`src/rtl/rx_data_check.sv`:
```
// rx_data_check -- receive-side PN data checker.
//
// Locks a PN5 predictor (MSB of each beat) and a PN4 predictor (bit 0 of
// QPSK beats) to the incoming symbol stream by self-synchronisation, then
// counts checked bits and bit errors and reports per-packet statistics.
//
// Handshake: a beat transfers on any rising clk edge where data_tvalid and
// data_tready are both 1. data_tready is a registered constant 1 outside
// reset. No state moves on cycles without a transfer.
//
// Ports:
//   clk, rst_n        clock, synchronous active-low reset
//   clear             zero bit_cnt, err_cnt, pkt_cnt, proto_err (sync kept)
//   data_t*           AXIS symbol input; tuser = 1 marks a BPSK beat
//   sync_5, sync_4    PN5 / PN4 checker is in CHECK
//   bit_cnt, err_cnt  total checked / mismatched bits, saturating
//   pkt_cnt           completed packets, wrapping
//   pkt_done          one-cycle pulse after a tlast beat
//   pkt_is_bpsk, pkt_len, pkt_err  statistics of the last completed packet
//   proto_err         sticky: tuser changed inside a packet

// Self-synchronising checker for one PN sequence of order N
// (b[k] = b[k-3] ^ b[k-N]). The shift register holds the hunted bits in
// HUNT and the local LFSR in CHECK; bit 0 is the most recent bit.
module rx_pn_checker #(
    parameter int N           = 5,
    parameter int LOSS_THRESH = 3
) (
    input  logic clk,
    input  logic rst_n,
    input  logic en,       // a bit for this checker arrives this cycle
    input  logic bit_in,
    output logic sync,     // checker state: 1 = CHECK
    output logic chk,      // bit_in is counted this cycle
    output logic err       // bit_in mismatches the prediction
);
    typedef enum logic {HUNT = 1'b0, CHECK = 1'b1} state_t;

    state_t         state_q, state_d;
    logic [N-1:0]   sr_q, sr_d;
    logic [2:0]     fill_q, fill_d;
    logic [3:0]     miss_q, miss_d;
    logic           pred;

    assign pred = sr_q[2] ^ sr_q[N-1];
    assign sync = (state_q == CHECK);

    always_ff @(posedge clk) begin
        if (!rst_n) begin
            state_q <= HUNT;
            sr_q    <= '0;
            fill_q  <= '0;
            miss_q  <= '0;
        end else begin
            state_q <= state_d;
            sr_q    <= sr_d;
            fill_q  <= fill_d;
            miss_q  <= miss_d;
        end
    end

    always_comb begin
        state_d = state_q;
        sr_d    = sr_q;
        fill_d  = fill_q;
        miss_d  = miss_q;
        chk     = 1'b0;
        err     = 1'b0;
        if (en) begin
            case (state_q)
                HUNT: begin
                    sr_d   = {sr_q[N-2:0], bit_in};
                    fill_d = fill_q + 3'd1;
                    if (fill_q + 3'd1 == 3'(N)) begin
                        // Register now holds N received bits: it becomes the LFSR.
                        state_d = CHECK;
                        fill_d  = '0;
                        miss_d  = '0;
                    end
                end
                CHECK: begin
                    chk  = 1'b1;
                    // Shift in the prediction so a bit error does not propagate.
                    sr_d = {sr_q[N-2:0], pred};
                    if (bit_in != pred) begin
                        err    = 1'b1;
                        miss_d = miss_q + 4'd1;
                        if (miss_q + 4'd1 >= 4'(LOSS_THRESH)) begin
                            state_d = HUNT;
                            sr_d    = '0;
                            fill_d  = '0;
                            miss_d  = '0;
                        end
                    end else begin
                        miss_d = '0;
                    end
                end
                default: state_d = HUNT;
            endcase
        end
    end
endmodule

module rx_data_check #(
    parameter int BYTES       = 1,
    parameter int LOSS_THRESH = 3
) (
    input  logic                 clk,
    input  logic                 rst_n,
    input  logic                 clear,
    input  logic [BYTES*8-1:0]   data_tdata,
    input  logic                 data_tvalid,
    output logic                 data_tready,
    input  logic                 data_tlast,
    input  logic                 data_tuser,
    output logic                 sync_5,
    output logic                 sync_4,
    output logic [31:0]          bit_cnt,
    output logic [31:0]          err_cnt,
    output logic [15:0]          pkt_cnt,
    output logic                 pkt_done,
    output logic                 pkt_is_bpsk,
    output logic [15:0]          pkt_len,
    output logic [15:0]          pkt_err,
    output logic                 proto_err
);
    localparam int BITS = BYTES * 8;

    function automatic logic [31:0] sat_add32(input logic [31:0] a, input logic [1:0] b);
        logic [32:0] s;
        s = {1'b0, a} + {31'd0, b};
        return s[32] ? 32'hFFFF_FFFF : s[31:0];
    endfunction

    function automatic logic [15:0] sat_add16(input logic [15:0] a, input logic [1:0] b);
        logic [16:0] s;
        s = {1'b0, a} + {15'd0, b};
        return s[16] ? 16'hFFFF : s[15:0];
    endfunction

    logic        accept;
    logic        chk5, err5, chk4, err4;
    logic [1:0]  chk_n, err_n;
    logic        first_q;     // next accepted beat starts a packet
    logic        cur_bpsk_q;  // modulation latched on the packet's first beat
    logic [15:0] run_len_q, run_err_q;
    logic [31:0] bit_base, err_base, bit_nxt, err_nxt;
    logic [15:0] pkt_cnt_base, pkt_cnt_nxt, run_len_inc, run_err_inc;
    logic        proto_nxt, pkt_bpsk_eff;
    logic        unused_mid_bits;

    assign accept          = data_tvalid & data_tready;
    assign unused_mid_bits = ^data_tdata[BITS-2:1];

    rx_pn_checker #(.N(5), .LOSS_THRESH(LOSS_THRESH)) u_pn5 (
        .clk    (clk),
        .rst_n  (rst_n),
        .en     (accept),
        .bit_in (data_tdata[BITS-1]),
        .sync   (sync_5),
        .chk    (chk5),
        .err    (err5)
    );

    // BPSK beats carry no PN4 bit, so the PN4 checker holds still on them.
    rx_pn_checker #(.N(4), .LOSS_THRESH(LOSS_THRESH)) u_pn4 (
        .clk    (clk),
        .rst_n  (rst_n),
        .en     (accept & ~data_tuser),
        .bit_in (data_tdata[0]),
        .sync   (sync_4),
        .chk    (chk4),
        .err    (err4)
    );

    assign chk_n = {1'b0, chk5} + {1'b0, chk4};
    assign err_n = {1'b0, err5} + {1'b0, err4};

    // clear zeroes the totals first; the current beat then adds on top.
    always_comb begin
        bit_base     = clear ? '0 : bit_cnt;
        err_base     = clear ? '0 : err_cnt;
        pkt_cnt_base = clear ? '0 : pkt_cnt;
        bit_nxt      = sat_add32(bit_base, chk_n);
        err_nxt      = sat_add32(err_base, err_n);
        pkt_cnt_nxt  = pkt_cnt_base + {15'd0, accept & data_tlast};
        proto_nxt    = (proto_err & ~clear) |
                       (accept & ~first_q & (data_tuser != cur_bpsk_q));
        pkt_bpsk_eff = first_q ? data_tuser : cur_bpsk_q;
        run_len_inc  = sat_add16(run_len_q, 2'd1);
        run_err_inc  = sat_add16(run_err_q, err_n);
    end

    always_ff @(posedge clk) begin
        if (!rst_n) begin
            data_tready <= 1'b0;
            bit_cnt     <= '0;
            err_cnt     <= '0;
            pkt_cnt     <= '0;
            pkt_done    <= 1'b0;
            pkt_is_bpsk <= 1'b0;
            pkt_len     <= '0;
            pkt_err     <= '0;
            proto_err   <= 1'b0;
            first_q     <= 1'b1;
            cur_bpsk_q  <= 1'b0;
            run_len_q   <= '0;
            run_err_q   <= '0;
        end else begin
            data_tready <= 1'b1;
            pkt_done    <= 1'b0;
            bit_cnt     <= bit_nxt;
            err_cnt     <= err_nxt;
            pkt_cnt     <= pkt_cnt_nxt;
            proto_err   <= proto_nxt;
            if (accept) begin
                if (first_q) cur_bpsk_q <= data_tuser;
                if (data_tlast) begin
                    pkt_done    <= 1'b1;
                    pkt_len     <= run_len_inc;
                    pkt_err     <= run_err_inc;
                    pkt_is_bpsk <= pkt_bpsk_eff;
                    run_len_q   <= '0;
                    run_err_q   <= '0;
                    first_q     <= 1'b1;
                end else begin
                    run_len_q   <= run_len_inc;
                    run_err_q   <= run_err_inc;
                    first_q     <= 1'b0;
                end
            end
        end
    end
endmodule
```
`config.mk`:
```
export PLATFORM = ihp-sg13g2
export DESIGN_NAME = rx_data_check
export DESIGN_NICKNAME = d
export VERILOG_FILES = /design/src/rtl/rx_data_check.sv
export SDC_FILE = /design/constraint.sdc
export NUM_CORES = 1
export LEC_CHECK = 0
export BUFFER_PORTS_ARGS = -buffer_cell sg13g2_buf_2
export CORE_UTILIZATION = 58
export CTS_BUF_LIST = sg13g2_buf_16
export DETAILED_ROUTE_END_ITERATION = 10
export GPL_TIMING_DRIVEN = 0
export PLACE_DENSITY = 0.9
export SLEW_MARGIN = 20
export SYNTH_ARGS = -nofsm -noshare
export SYNTH_HDL_FRONTEND = slang
export SYNTH_SLANG_ARGS = --single-unit
```
`constraint.sdc`:
```
create_clock -name clk -period 2.1 [get_ports clk]
set_clock_uncertainty 0.1 [all_clocks]
set_input_delay 0.42 -clock clk [delete_from_list [all_inputs] [get_ports clk]]
set_output_delay 0.42 -clock clk [all_outputs]
set_load 0.03 [all_outputs]
```
# After elaboration in Yosys (flattened, before gate mapping)
# Cells that the tools add are included.
# word_totals
in_bits,14
ff_bits,175
wordCells,117
# op_classes
n_lt_le_gt_ge,2
add_sub_neg,11
n_reduce_logical,6
n_bitwise,14
n_mux,52
n_eq_ne,11
# ops
operator,n
32-bit 2-to-1 mux,4
16-bit 2-to-1 mux,5
32-bit by 2-bit adder with 33-bit output,2
4-bit 2-to-1 mux,8
4-bit one-hot mux with 2 select lines,3
1-bit 2-to-1 mux,19
3-bit 2-to-1 mux,6
"16-bit by 1-bit adder with 17-bit output, second input constant",1
16-bit by 2-bit adder with 17-bit output,1
16-bit by 1-bit adder with 16-bit output,1
3-bit one-hot mux with 2 select lines,2
5-bit 2-to-1 mux,2
5-bit one-hot mux with 2 select lines,1
"4-bit by 1-bit adder with 4-bit output, second input constant",2
"4-bit by 2-bit greater-or-equal comparator with 1-bit output, second input constant",2
"2-bit inequality test, second input constant",4
2-bit AND reduction,4
"3-bit by 1-bit adder with 3-bit output, second input constant",2
1-bit bitwise AND,6
"3-bit == test, second input constant",2
3-bit AND reduction,2
1-bit inverter,5
1-bit by 1-bit adder with 2-bit output,2
"2-bit by 1-bit inequality test with 1-bit output, second input constant",2
other kinds (4),8

# Logic depth before layout (Yosys ltp)
# Gate-level depths: netlist of run 1.
# depth
word_depth,9
mapped_depth,13
mapped_depth_nobuf,7

# Hierarchy
# A second synthesis of run 1 with hierarchy kept.
# hier_totals
hier_cells,1105
area_unflattened_um2,17534.1
# by_module_without_submodules
mod,cells_each,seq_area_each_um2,area_per_inst_um2,instances
rx_data_check,963,7348.3,15355.2,1
rx_pn_checker at u_pn5,77,538.9,1179.3,1
rx_pn_checker at u_pn4,65,489.9,999.7,1

# Least setup slack after synthesis of run 1
# Ideal clock, no wire load.
# synth_timing
kind,input -> register
startpoint,input port data_tuser
endpoint,register bit_cnt[12]
setup_slack_ps,233
arrival_time_ps,1639
required_time_ps,1872
stages,13
path_buffers,6
path_cell_list,buf_4 nor2b_2 buf_8 a21o_1 and4_1 buf_2 and4_1 buf_8 nor2b_2 nand2_1 buf_4 buf_8 o21ai_1
# synth_between
elab_chain_cells,6
# synth_lines
element,line_no,source
start: declaration,115,"input logic data_tuser,"
1-bit inverter,169,".en (accept & ~data_tuser),"
1-bit bitwise AND,169,
1-bit 2-to-1 mux,69,if (en) begin
1-bit by 1-bit adder with 2-bit output,176,"assign chk_n = {1'b0, chk5} + {1'b0, chk4};"
32-bit by 2-bit adder with 33-bit output,131,"s = {1'b0, a} + {31'd0, b};"
32-bit 2-to-1 mux,132,return s[32] ? 32'hFFFF_FFFF : s[31:0];
end signal: assignment,212,bit_cnt <= bit_nxt;
end: declaration,118,"output logic [31:0] bit_cnt,"
# Every way passes these cells.
# A chain may end at the register's enable or synchronous reset.

# Worst setup path after layout of run 1
# layout_timing
startpoint,register u_pn5.sr_q[2]
endpoint,register pkt_err[11]
# layout_between
elab_chain_cells,8
# layout_lines
element,line_no,source
start: declaration,40,"logic [N-1:0] sr_q, sr_d;"
start signal: assignment,56,sr_q <= sr_d;
1-bit XOR,45,assign pred = sr_q[2] ^ sr_q[N-1];
1-bit inequality test,85,if (bit_in != pred) begin
1-bit 2-to-1 mux,85,
1-bit 2-to-1 mux,70,case (state_q)
1-bit 2-to-1 mux,69,
1-bit by 1-bit adder with 2-bit output,177,"assign err_n = {1'b0, err5} + {1'b0, err4};"
16-bit by 2-bit adder with 17-bit output,137,"s = {1'b0, a} + {15'd0, b};"
16-bit 2-to-1 mux,138,return s[16] ? 16'hFFFF : s[15:0];
end signal: assignment,221,pkt_err <= run_err_inc;
end: declaration,124,"output logic [15:0] pkt_err,"
# Every way passes these cells.

==> impl_metrics.ini, run 1 <==
[floorplanning]
core_um2 = 28400
row_count = 44
io_pins = 132
design.die.area_um2 = 42600
die_h_um = 206
fp.dieW_um = 206
start_util_pct = 60.0
taps = 0

[layout]
final_cells = 1473
final_util_pct = 78.2
fin_area_um2 = 22200
area_growth_syn_to_layout_pct = 30.4
fin_nets = 1478
num_antenna_cells = 0
fillers = 1056
final_cell_mix = dfrbpq_1 (171), tiehi (171), buf_2 (142)
layout-drive-gt1-share_pct = 15.8

[power_and_ir_drop]
seqPwrFrac_pct = 47.3
peakVddDrop_uv = 14200
power.density_nw_per_um2 = 425
p_int_uw = 7920
switching_share_pct = 16.1
clock_power_share_pct = 49.7
power.leakage_uw = 0.571
switchingPower_uw = 1520
power_frac_comb_pct = 3.0

[yosys]
synth-seq-cells = 171
synth_cell_types = 38
synth.cell_area_um2 = 17000
synthCells = 1055
synth_flop_cell = dfrbpq_1
syn_avg_cell_area_um2 = 16.2
yosys_warnings = 1
yosysSeqAreaShare_pct = 49.2

[route]
vias = 9372
drc = 0
drt_iter0_markers = 921
ant_nets = 0
dr.pass1.iters = 5
finalWirelength_mm = 42.6
wl_per_cell_um = 28.9
via_per_inst = 6.36

[worst_setup_path]
cp-startpoint = u_pn5.sr_q[2]
critPathLaunchType = register
required_ns = 2.16
cp_max_fo = 8
critPathKind = reg -> reg
ff2ff_path_depth = 11
reg2reg_setup_slack_ns = 0.04
critPathCaptureType = register
crit_arrival_ns = 2.13
reg2reg_from = u_pn5.sr_q[2]
reg2reg_to = pkt_err[11]
crit_end = pkt_err[11]

[worst_hold_path]
hp-class = in -> reg

[timing]
period_share_pct = 98.3
drv_fanout = 1
setup_viol = 0
final_hold_viol_count = 0
finalSetupTns_ns = 0
slew_headroom_pct = 87.5
period_minus_slack_ns = 2.06
timing.fmax_mhz = 484
slew_viol_final = 0
worst_pin_slew_ns = 0.313

[status]
status = finished, violations left
violations = fanout limit

[place]
dp.final_hpwl_mm = 29.7
placed_cell_area_um2 = 19700
dp.cells = 1398
io_buffers = 121
gp_congestion = 0.483

[global_routing]
grt_usage_pct = 13.1
grt_overflow = 0
grt_pass1_wl_mm = 63.5
antenna_found_initial = 0
grt_max_degree = 17
grt_pass1_vias = 8886

[flow_run]
drv_cap = 0

[clock_tree]
cts_root_buf = buf_16
holdBufCountCts = 0
cts_buffer_depth = 3
numCtsBuffers = 49
clkTransAtPathRegs_ns = 0.02
cts_sinks = 171
clock_latency_ns = 0.29
cts_tree = done
htree_levels = 5
==> state kept, by name (all words and copies together) (netlist names), 2 cells and up <==
register,cells
bit_cnt,32
err_cnt,32
pkt_cnt,16
pkt_err,16
pkt_len,16
run_err_q,16
run_len_q,16
u_pn5.sr_q,5
u_pn4.sr_q,4
u_pn4.fill_q,3
u_pn5.fill_q,3
u_pn4.miss_q,2
u_pn5.miss_q,2
==> final cells by class <==
type                            instances  area (µm²)  area share (%)
Buffer                                 90         929            4.18
Clock buffer                           49        2220            10.0
Clock inverter                         11        59.9           0.269
Inverter                               40         218           0.980
Multi-Input combinational cell        753        7550            34.0
Sequential cell                       171        8380            37.7
Tie cell                              171        1240            5.58
Timing Repair Buffer                  188        1620            7.30
==> critical path: stages (launching register included) <==
cell and delay, ns:
dfrbpq_1 0.22, xnor2_1 0.22, buf_1 0.13, mux2_1 0.17
and4_1 0.23, a21o_2 0.12, buf_8 0.08, buf_16 0.07
buf_1 0.20, nand3_1 0.14, xor2_1 0.15, a21oi_1 0.09
==> power groups by stage <==
| stage | combinational, µW | clock, µW | sequential, µW |
|---|---|---|---|
| after floorplan | 133 | 0 | 4520 |
| after global placement | 235 | 0 | 4500 |
| after detailed placement | 260 | 0 | 4500 |
| after CTS | 264 | 4680 | 4470 |
| after global routing | 309 | 4830 | 4470 |
| final | 281 | 4690 | 4470 |
==> metrics by stage <==
stage | total power [µW] | setup WS (ns) | hold slack (ns)
finish | 9440 | 0.0352 | 0.131
global route | 9610 | -0.0450 | 0.103
CTS | 9420 | 0.00118 | 0.111
detailed placement | 4760 | -0.613 | 0.164
global placement | 4740 | 0.0388 | 0.159
floorplan | 4660 | 0.233 | 0.150
==> how the worst min path moves through the flow <==
stage | startpoint | endpoint | slack, ns | cells after the start
after floorplan | u_pn4.fill_q[2] | u_pn4.fill_q[2] | 0.15 | 2
after global placement | u_pn4.fill_q[2] | u_pn4.fill_q[2] | 0.16 | 2
after detailed placement | u_pn4.fill_q[2] | u_pn4.fill_q[2] | 0.16 | 2
after CTS | rst_n | data_tready | 0.11 | 1
after global routing | rst_n | data_tready | 0.10 | 1
final | rst_n | data_tready | 0.13 | 1
==> per-layer routing <==
layer / GRT usage [%] / share of wire (%) / routed length [µm] / vias to the layer above
Metal5: 0 / 0.17 / 73 / -
Metal4: 1.02 / 9.7 / 4130 / 6
Metal3: 17.9 / 39 / 16500 / 597
Metal2: 35.3 / 51 / 21800 / 4324
Metal1: - / - / - / 4445
==> cell usage after synthesis, types with 18 or more instances <==
cell type / n / area, µm²
a21oi_1: 100 / 907
and2_1: 27 / 245
and3_1: 18 / 229
buf_1: 56 / 406
dfrbpq_1: 171 / 8380
inv_1: 40 / 218
nand2_1: 82 / 595
nand3_1: 70 / 635
nand4_1: 36 / 392
nor2_1: 86 / 624
nor2b_1: 18 / 163
nor3_1: 34 / 308
o21ai_1: 82 / 744
xnor2_1: 45 / 653
xor2_1: 27 / 392
==> what timing repair did <==
action,4_1_cts,5_1_grt
endpoints found under the setup margin,19,44
resized for setup,6,14
pin swaps,3,5
setup buffers,4,11
==> cell families after synthesis <==
family                 share of synthesized area [%]
other                                         0.0426
multiplexers                                    1.06
XOR/XNOR                                        6.13
AND/OR/NAND/NOR                                 25.3
flip-flops                                      49.2
AO/OA/AOI/OAI                                   11.7
buffers and inverters                           6.56
Note: power is estimated with default switching activity, not from simulation.
==> run 2: changes to the inputs <==
==> constraint.sdc (replaced) <==
create_clock -name clk -period 2.1 [get_ports clk]
set_clock_uncertainty 0.1 [all_clocks]
set_input_delay 0.105 -clock clk [delete_from_list [all_inputs] [get_ports clk]]
set_output_delay 0.105 -clock clk [all_outputs]
set_load 0.03 [all_outputs]
==> run 2 against run 1 <==
The flow still finishes with violations (fanout limit). Clock power about the same. Wire length shrank 1.4%. Highest routed layer unchanged. Critical path depth is 5 higher. Sequential cell count unchanged. Non-clock buffer count rose by 2. Via count about the same. Hold slack got worse by 0.087 ns. Final cell count up 0.14%. Die area stayed put.
==> impl_metrics.ini, run 2 (synthesis gave the netlist of run 1 again) <==
[status]
status = finished, violations left
violations = fanout limit

[timing]
drv_fanout = 1
setup_viol = 0
slew_headroom_pct = 87.8
worst_pin_slew_ns = 0.307
period_minus_slack_ns = 2.05
slew_viol_final = 0
timing.hold.ws_ns = 0.0439
period_share_pct = 97.6
final_hold_viol_count = 0
timing.fmax_mhz = 488

[route]
dr.pass1.iters = 5
vias = 9374
ant_nets = 0
drt_iter0_markers = 910
via_per_inst = 6.36
finalWirelength_mm = 42.0
wl_per_cell_um = 28.5
drc = 0

[clock_tree]
numCtsBuffers = 49
clock_latency_ns = 0.29
cts_tree = done
clkTransAtPathRegs_ns = 0.02
cts_root_buf = buf_16
cts_sinks = 171
htree_levels = 5
cts_buffer_depth = 3

[floorplanning]
core_um2 = 28400
io_pins = 132
design.die.area_um2 = 42600
fp.dieW_um = 206
row_count = 44
taps = 0
die_h_um = 206
start_util_pct = 60.0

[worst_setup_path]
path_common_cell = buf_8
crit_cells = 16
cp_num_buf_inv = 9
critPathLaunchType = input pin
reg2reg_to = err_cnt[11]
critPathCaptureType = register
reg2reg_from = u_pn4.sr_q[2]
reg2reg_setup_slack_ns = 0.07
critPathSlowestCell = dlygate4sd3_1
ff2ff_path_depth = 10
crit_arrival_ns = 2.10
cp_max_fo = 8
cp_top_family = buffers and inverters
cp_slowest_stage_delay_ns = 0.36
critPathKind = in -> reg
required_ns = 2.15
crit_chain = dlygate4sd3_1 -> buf_4 -> nor2b_2 -> buf_8 -> buf_4 -> a21o_1 -> and4_1 -> buf_4 -> and4_1 -> buf_8 -> nor2b_2 -> nand2_2 -> buf_8 -> buf_8 -> buf_2 -> o21ai_1

[worst_hold_path]
hp-class = in -> reg
worstHoldPathCells = 3
worstHoldStart = data_tlast
hold_end = run_err_q[5]

[global_routing]
grt_pass1_wl_mm = 63.6
grt_overflow = 0
gr-usage-metal3_pct = 18.0
use_metal4_pct = 1.11
use_metal2_pct = 35.2
top_usage_layer = Metal2
grt_usage_pct = 13.1
antenna_found_initial = 0
grt_max_degree = 17
grt_pass1_vias = 8911

[place]
dp.cells = 1398
io_buffers = 121
gp_congestion = 0.483
dp.final_hpwl_mm = 29.7

[layout]
fillers = 1060
fin_nets = 1480
num_antenna_cells = 0
area_growth_syn_to_layout_pct = 30.5
final_common_cell = tiehi
final_cell_mix = tiehi (171), dfrbpq_1 (170), buf_2 (143)
final_cells = 1475
layout-drive-gt1-share_pct = 15.7
largestRegisters = bit_cnt: 32 flops, err_cnt: 32 flops

[power_and_ir_drop]
peakVddDrop_uv = 12500
power.density_nw_per_um2 = 425
power.leakage_uw = 0.570

[flow_run]
drv_cap = 0
## run 2: worst max path at each step
stage                       start          end  slack [ns]
floorplan              bit_cnt[5]  bit_cnt[12]        0.34
global placement    u_pn5.sr_q[2]  err_cnt[25]        0.26
detailed placement          clear  err_cnt[15]       -0.30
CTS                 u_pn4.sr_q[2]  pkt_err[11]       0.002
global route        u_pn4.sr_q[2]  err_cnt[16]       -0.07
finish                 data_tuser  bit_cnt[19]        0.05
## run 2: final cells by class
type                       instances  area, µm²  area share [%]
tie                              171       1240            5.58
clock inverter                    11       59.9           0.269
sequential                       171       8380            37.7
clock buffer                      49       2220            10.0
inverter                          40        218           0.979
timing repair buffer             190       1650            7.42
buffer                            90        914            4.11
multi-input combinational        753       7550            34.0
## run 2: tightest hold or removal path: stages
cell and delay (ns):
buf_2 0.13, a21o_1 0.10, a21oi_1 0.06
## run 2: repair_timing
| item | in CTS | in global routing |
|---|---|---|
| pin swaps | 4 | 5 |
| gates cloned | 0 | 0 |
| setup buffers | 5 | 9 |
| hold buffers | 3 | 0 |
| hold endpoints to repair | 3 | 0 |
| gates resized for setup | 5 | 11 |
| endpoints found under the setup margin | 17 | 43 |
## run 2: per-layer routing
metal	share of wire, %	up-vias	wire, µm
Metal2	51	4291	21400
Metal3	39	629	16300
Metal4	10	12	4190
Metal5	0.17	-	72
Metal1	-	4442	-
## run 2: metrics by stage
stage | total power [µW] | setup TNS, ns | setup slack, ns | instance area, µm² | utilization [%]
floorplan | 4660 | 0 | 0.345 | 18300 | -
global placement | 4740 | 0 | 0.261 | 19400 | 68.2
detailed placement | 4760 | -2.79 | -0.298 | 19700 | 69.5
CTS | 9420 | 0 | 0.00214 | 22100 | 77.9
global route | 9620 | -0.510 | -0.0715 | 22200 | 78.2
finish | 9450 | 0 | 0.0506 | 22200 | 78.2
## run 2: where the power goes
group          internal (µW)  total (µW)  switching, µW
clock network           3390        4690           1300
logic                   69.8         281            211
registers               4460        4470           13.1
==> run 3: changes to the inputs <==
Settings changed: BUFFER_PORTS_ARGS -buffer_cell sg13g2_buf_2 to unset, CORE_UTILIZATION 58 to 60, DONT_BUFFER_PORTS set to 1, PLACE_DENSITY 0.9 to 0.87.
==> run 3 against run 2 <==
The run still ends with fanout limit unresolved. Via count decreased by 6.1%. Sequential power about the same. Power decreased by 0.25%. Utilization decreased by 2.3 points. Global-route usage decreased by 0.29 points. First-iteration DRC count decreased by 10%. Hold slack got worse by 0.0050 ns.
==> impl_metrics.ini, run 3 (synthesis gave the netlist of run 1 again) <==
[worst_setup_path]
reg2reg_from = u_pn5.sync
critPathLaunchType = register
reg2reg_setup_slack_ns = 0.04
critPathKind = reg -> reg
ff2ff_path_depth = 14
cp_max_fo = 8
critPathCaptureType = register
required_ns = 2.16
reg2reg_to = err_cnt[20]
crit_arrival_ns = 2.11

[route]
drt_iter0_markers = 817
wl_metal3_mm = 16.1
wl_per_cell_um = 30.1
dr.pass1.iters = 5
via_per_inst = 6.49
vias = 8802
drc = 0
finalWirelength_mm = 40.9
drt-metal2-wl_mm = 20.8
ant_nets = 0
wl_metal4_mm = 3.84

[global_routing]
grt_pass1_vias = 8185
grt_max_degree = 17
grt_overflow = 0
grt_usage_pct = 12.8
antenna_found_initial = 0
grt_pass1_wl_mm = 60.3

[timing]
period_share_pct = 97.9
timing.fmax_mhz = 486
final_hold_viol_count = 0
finalSetupTns_ns = 0
period_minus_slack_ns = 2.06
slew_viol_final = 0
drv_fanout = 1
slew_headroom_pct = 87.6
setup_viol = 0
worst_pin_slew_ns = 0.311

[worst_hold_path]
hold_end = run_len_q[12]
hp-class = in -> reg
worstHoldPathCells = 3
worstHoldStart = data_tlast

[clock_tree]
cts_tree = done
cts_buffer_depth = 3
cts_sinks = 171
htree_levels = 5
clkTransAtPathRegs_ns = 0.02
cts_root_buf = buf_16
clock_latency_ns = 0.30
numCtsBuffers = 49

[floorplanning]
start_util_pct = 61.0
die_h_um = 204
io_pins = 132
core_um2 = 27900
design.die.area_um2 = 41400
row_count = 44
taps = 0
fp.dieW_um = 204

[layout]
final_cell_mix = tiehi (171), dfrbpq_1 (162), buf_1 (112)
final_util_pct = 75.9
fin_nets = 1362
final_cells = 1357
area_growth_syn_to_layout_pct = 24.5
num_antenna_cells = 0
layout-drive-gt1-share_pct = 8.99
fin_area_um2 = 21200
largestRegisters = bit_cnt: 32 flops, err_cnt: 32 flops
final_common_cell = tiehi

[status]
violations = fanout limit
status = finished, violations left

[place]
dp.cells = 1277
dp.final_hpwl_mm = 29.1
io_buffers = 0
gp_congestion = 0.486
placed_cell_area_um2 = 18700

[power_and_ir_drop]
peakVddDrop_uv = 7150
power.density_nw_per_um2 = 444
power.leakage_uw = 0.581

[flow_run]
drv_cap = 0
## run 3: metal layers
layer   GRT usage, %  vias up  part of all wire, %
Metal5             0        -                 0.23
Metal4          1.19       16                  9.4
Metal3          17.8      536                   39
Metal2          34.2     4040                   51
Metal1             -     4210                    -
## run 3: cell type report
type	instances	area (µm²)
clock inverters	11	59.9
clock buffers	49	2220
flip-flops and latches	171	8390
multi-input cells	753	7560
tie cells	171	1240
repair buffers	72	602
inverters	40	218
plain buffers	90	924
fillers	1092	6720
## run 3: worst max-delay path by stage
stage | startpoint | to | slack, ns | depth (start not counted)
finish | u_pn5.sync | err_cnt[20] | 0.04 | 14
global placement | bit_cnt[5] | bit_cnt[25] | 0.12 | 11
floorplan | bit_cnt[5] | bit_cnt[12] | 0.34 | 11
detailed placement | clear | err_cnt[20] | -0.35 | 15
CTS | data_tready | pkt_len[0] | 0.009 | 10
global route | u_pn5.sync | err_cnt[20] | -0.02 | 14
## run 3: critical path, cell delays in order, from the launching register on
cell and delay [ns]:
dfrbpq_2 0.23, buf_2 0.11, buf_2 0.12, nand2_1 0.08, mux2_1 0.12, buf_2 0.11, a22oi_1 0.14, o21ai_1 0.10
buf_4 0.10, buf_4 0.10, or3_1 0.18, or2_1 0.13, buf_4 0.08, buf_2 0.13, a21oi_1 0.09
## run 3: power breakdown
group	total (µW)	switching, µW	internal (µW)
logic	237	181	56.5
registers	4500	40.3	4460
clock network	4690	1290	3390
## run 3: timing repair
item | in CTS | in global routing
hold endpoints to repair | 4 | 0
setup endpoints to repair | 34 | 53
pin swaps | 1 | 7
hold buffers | 4 | 0
setup buffers | 2 | 14
gates resized for setup | 13 | 18
## run 3: through the flow
| step | worst slack, ns | power (µW) | hold WS, ns |
|---|---|---|---|
| finish | 0.0444 | 9420 | 0.0389 |
| CTS | 0.00896 | 9410 | 0.00710 |
| floorplan | 0.345 | 4660 | 0.0372 |
| detailed placement | -0.345 | 4740 | 0.0386 |
| global placement | 0.124 | 4720 | 0.0387 |
| global route | -0.0209 | 9600 | 0.0225 |
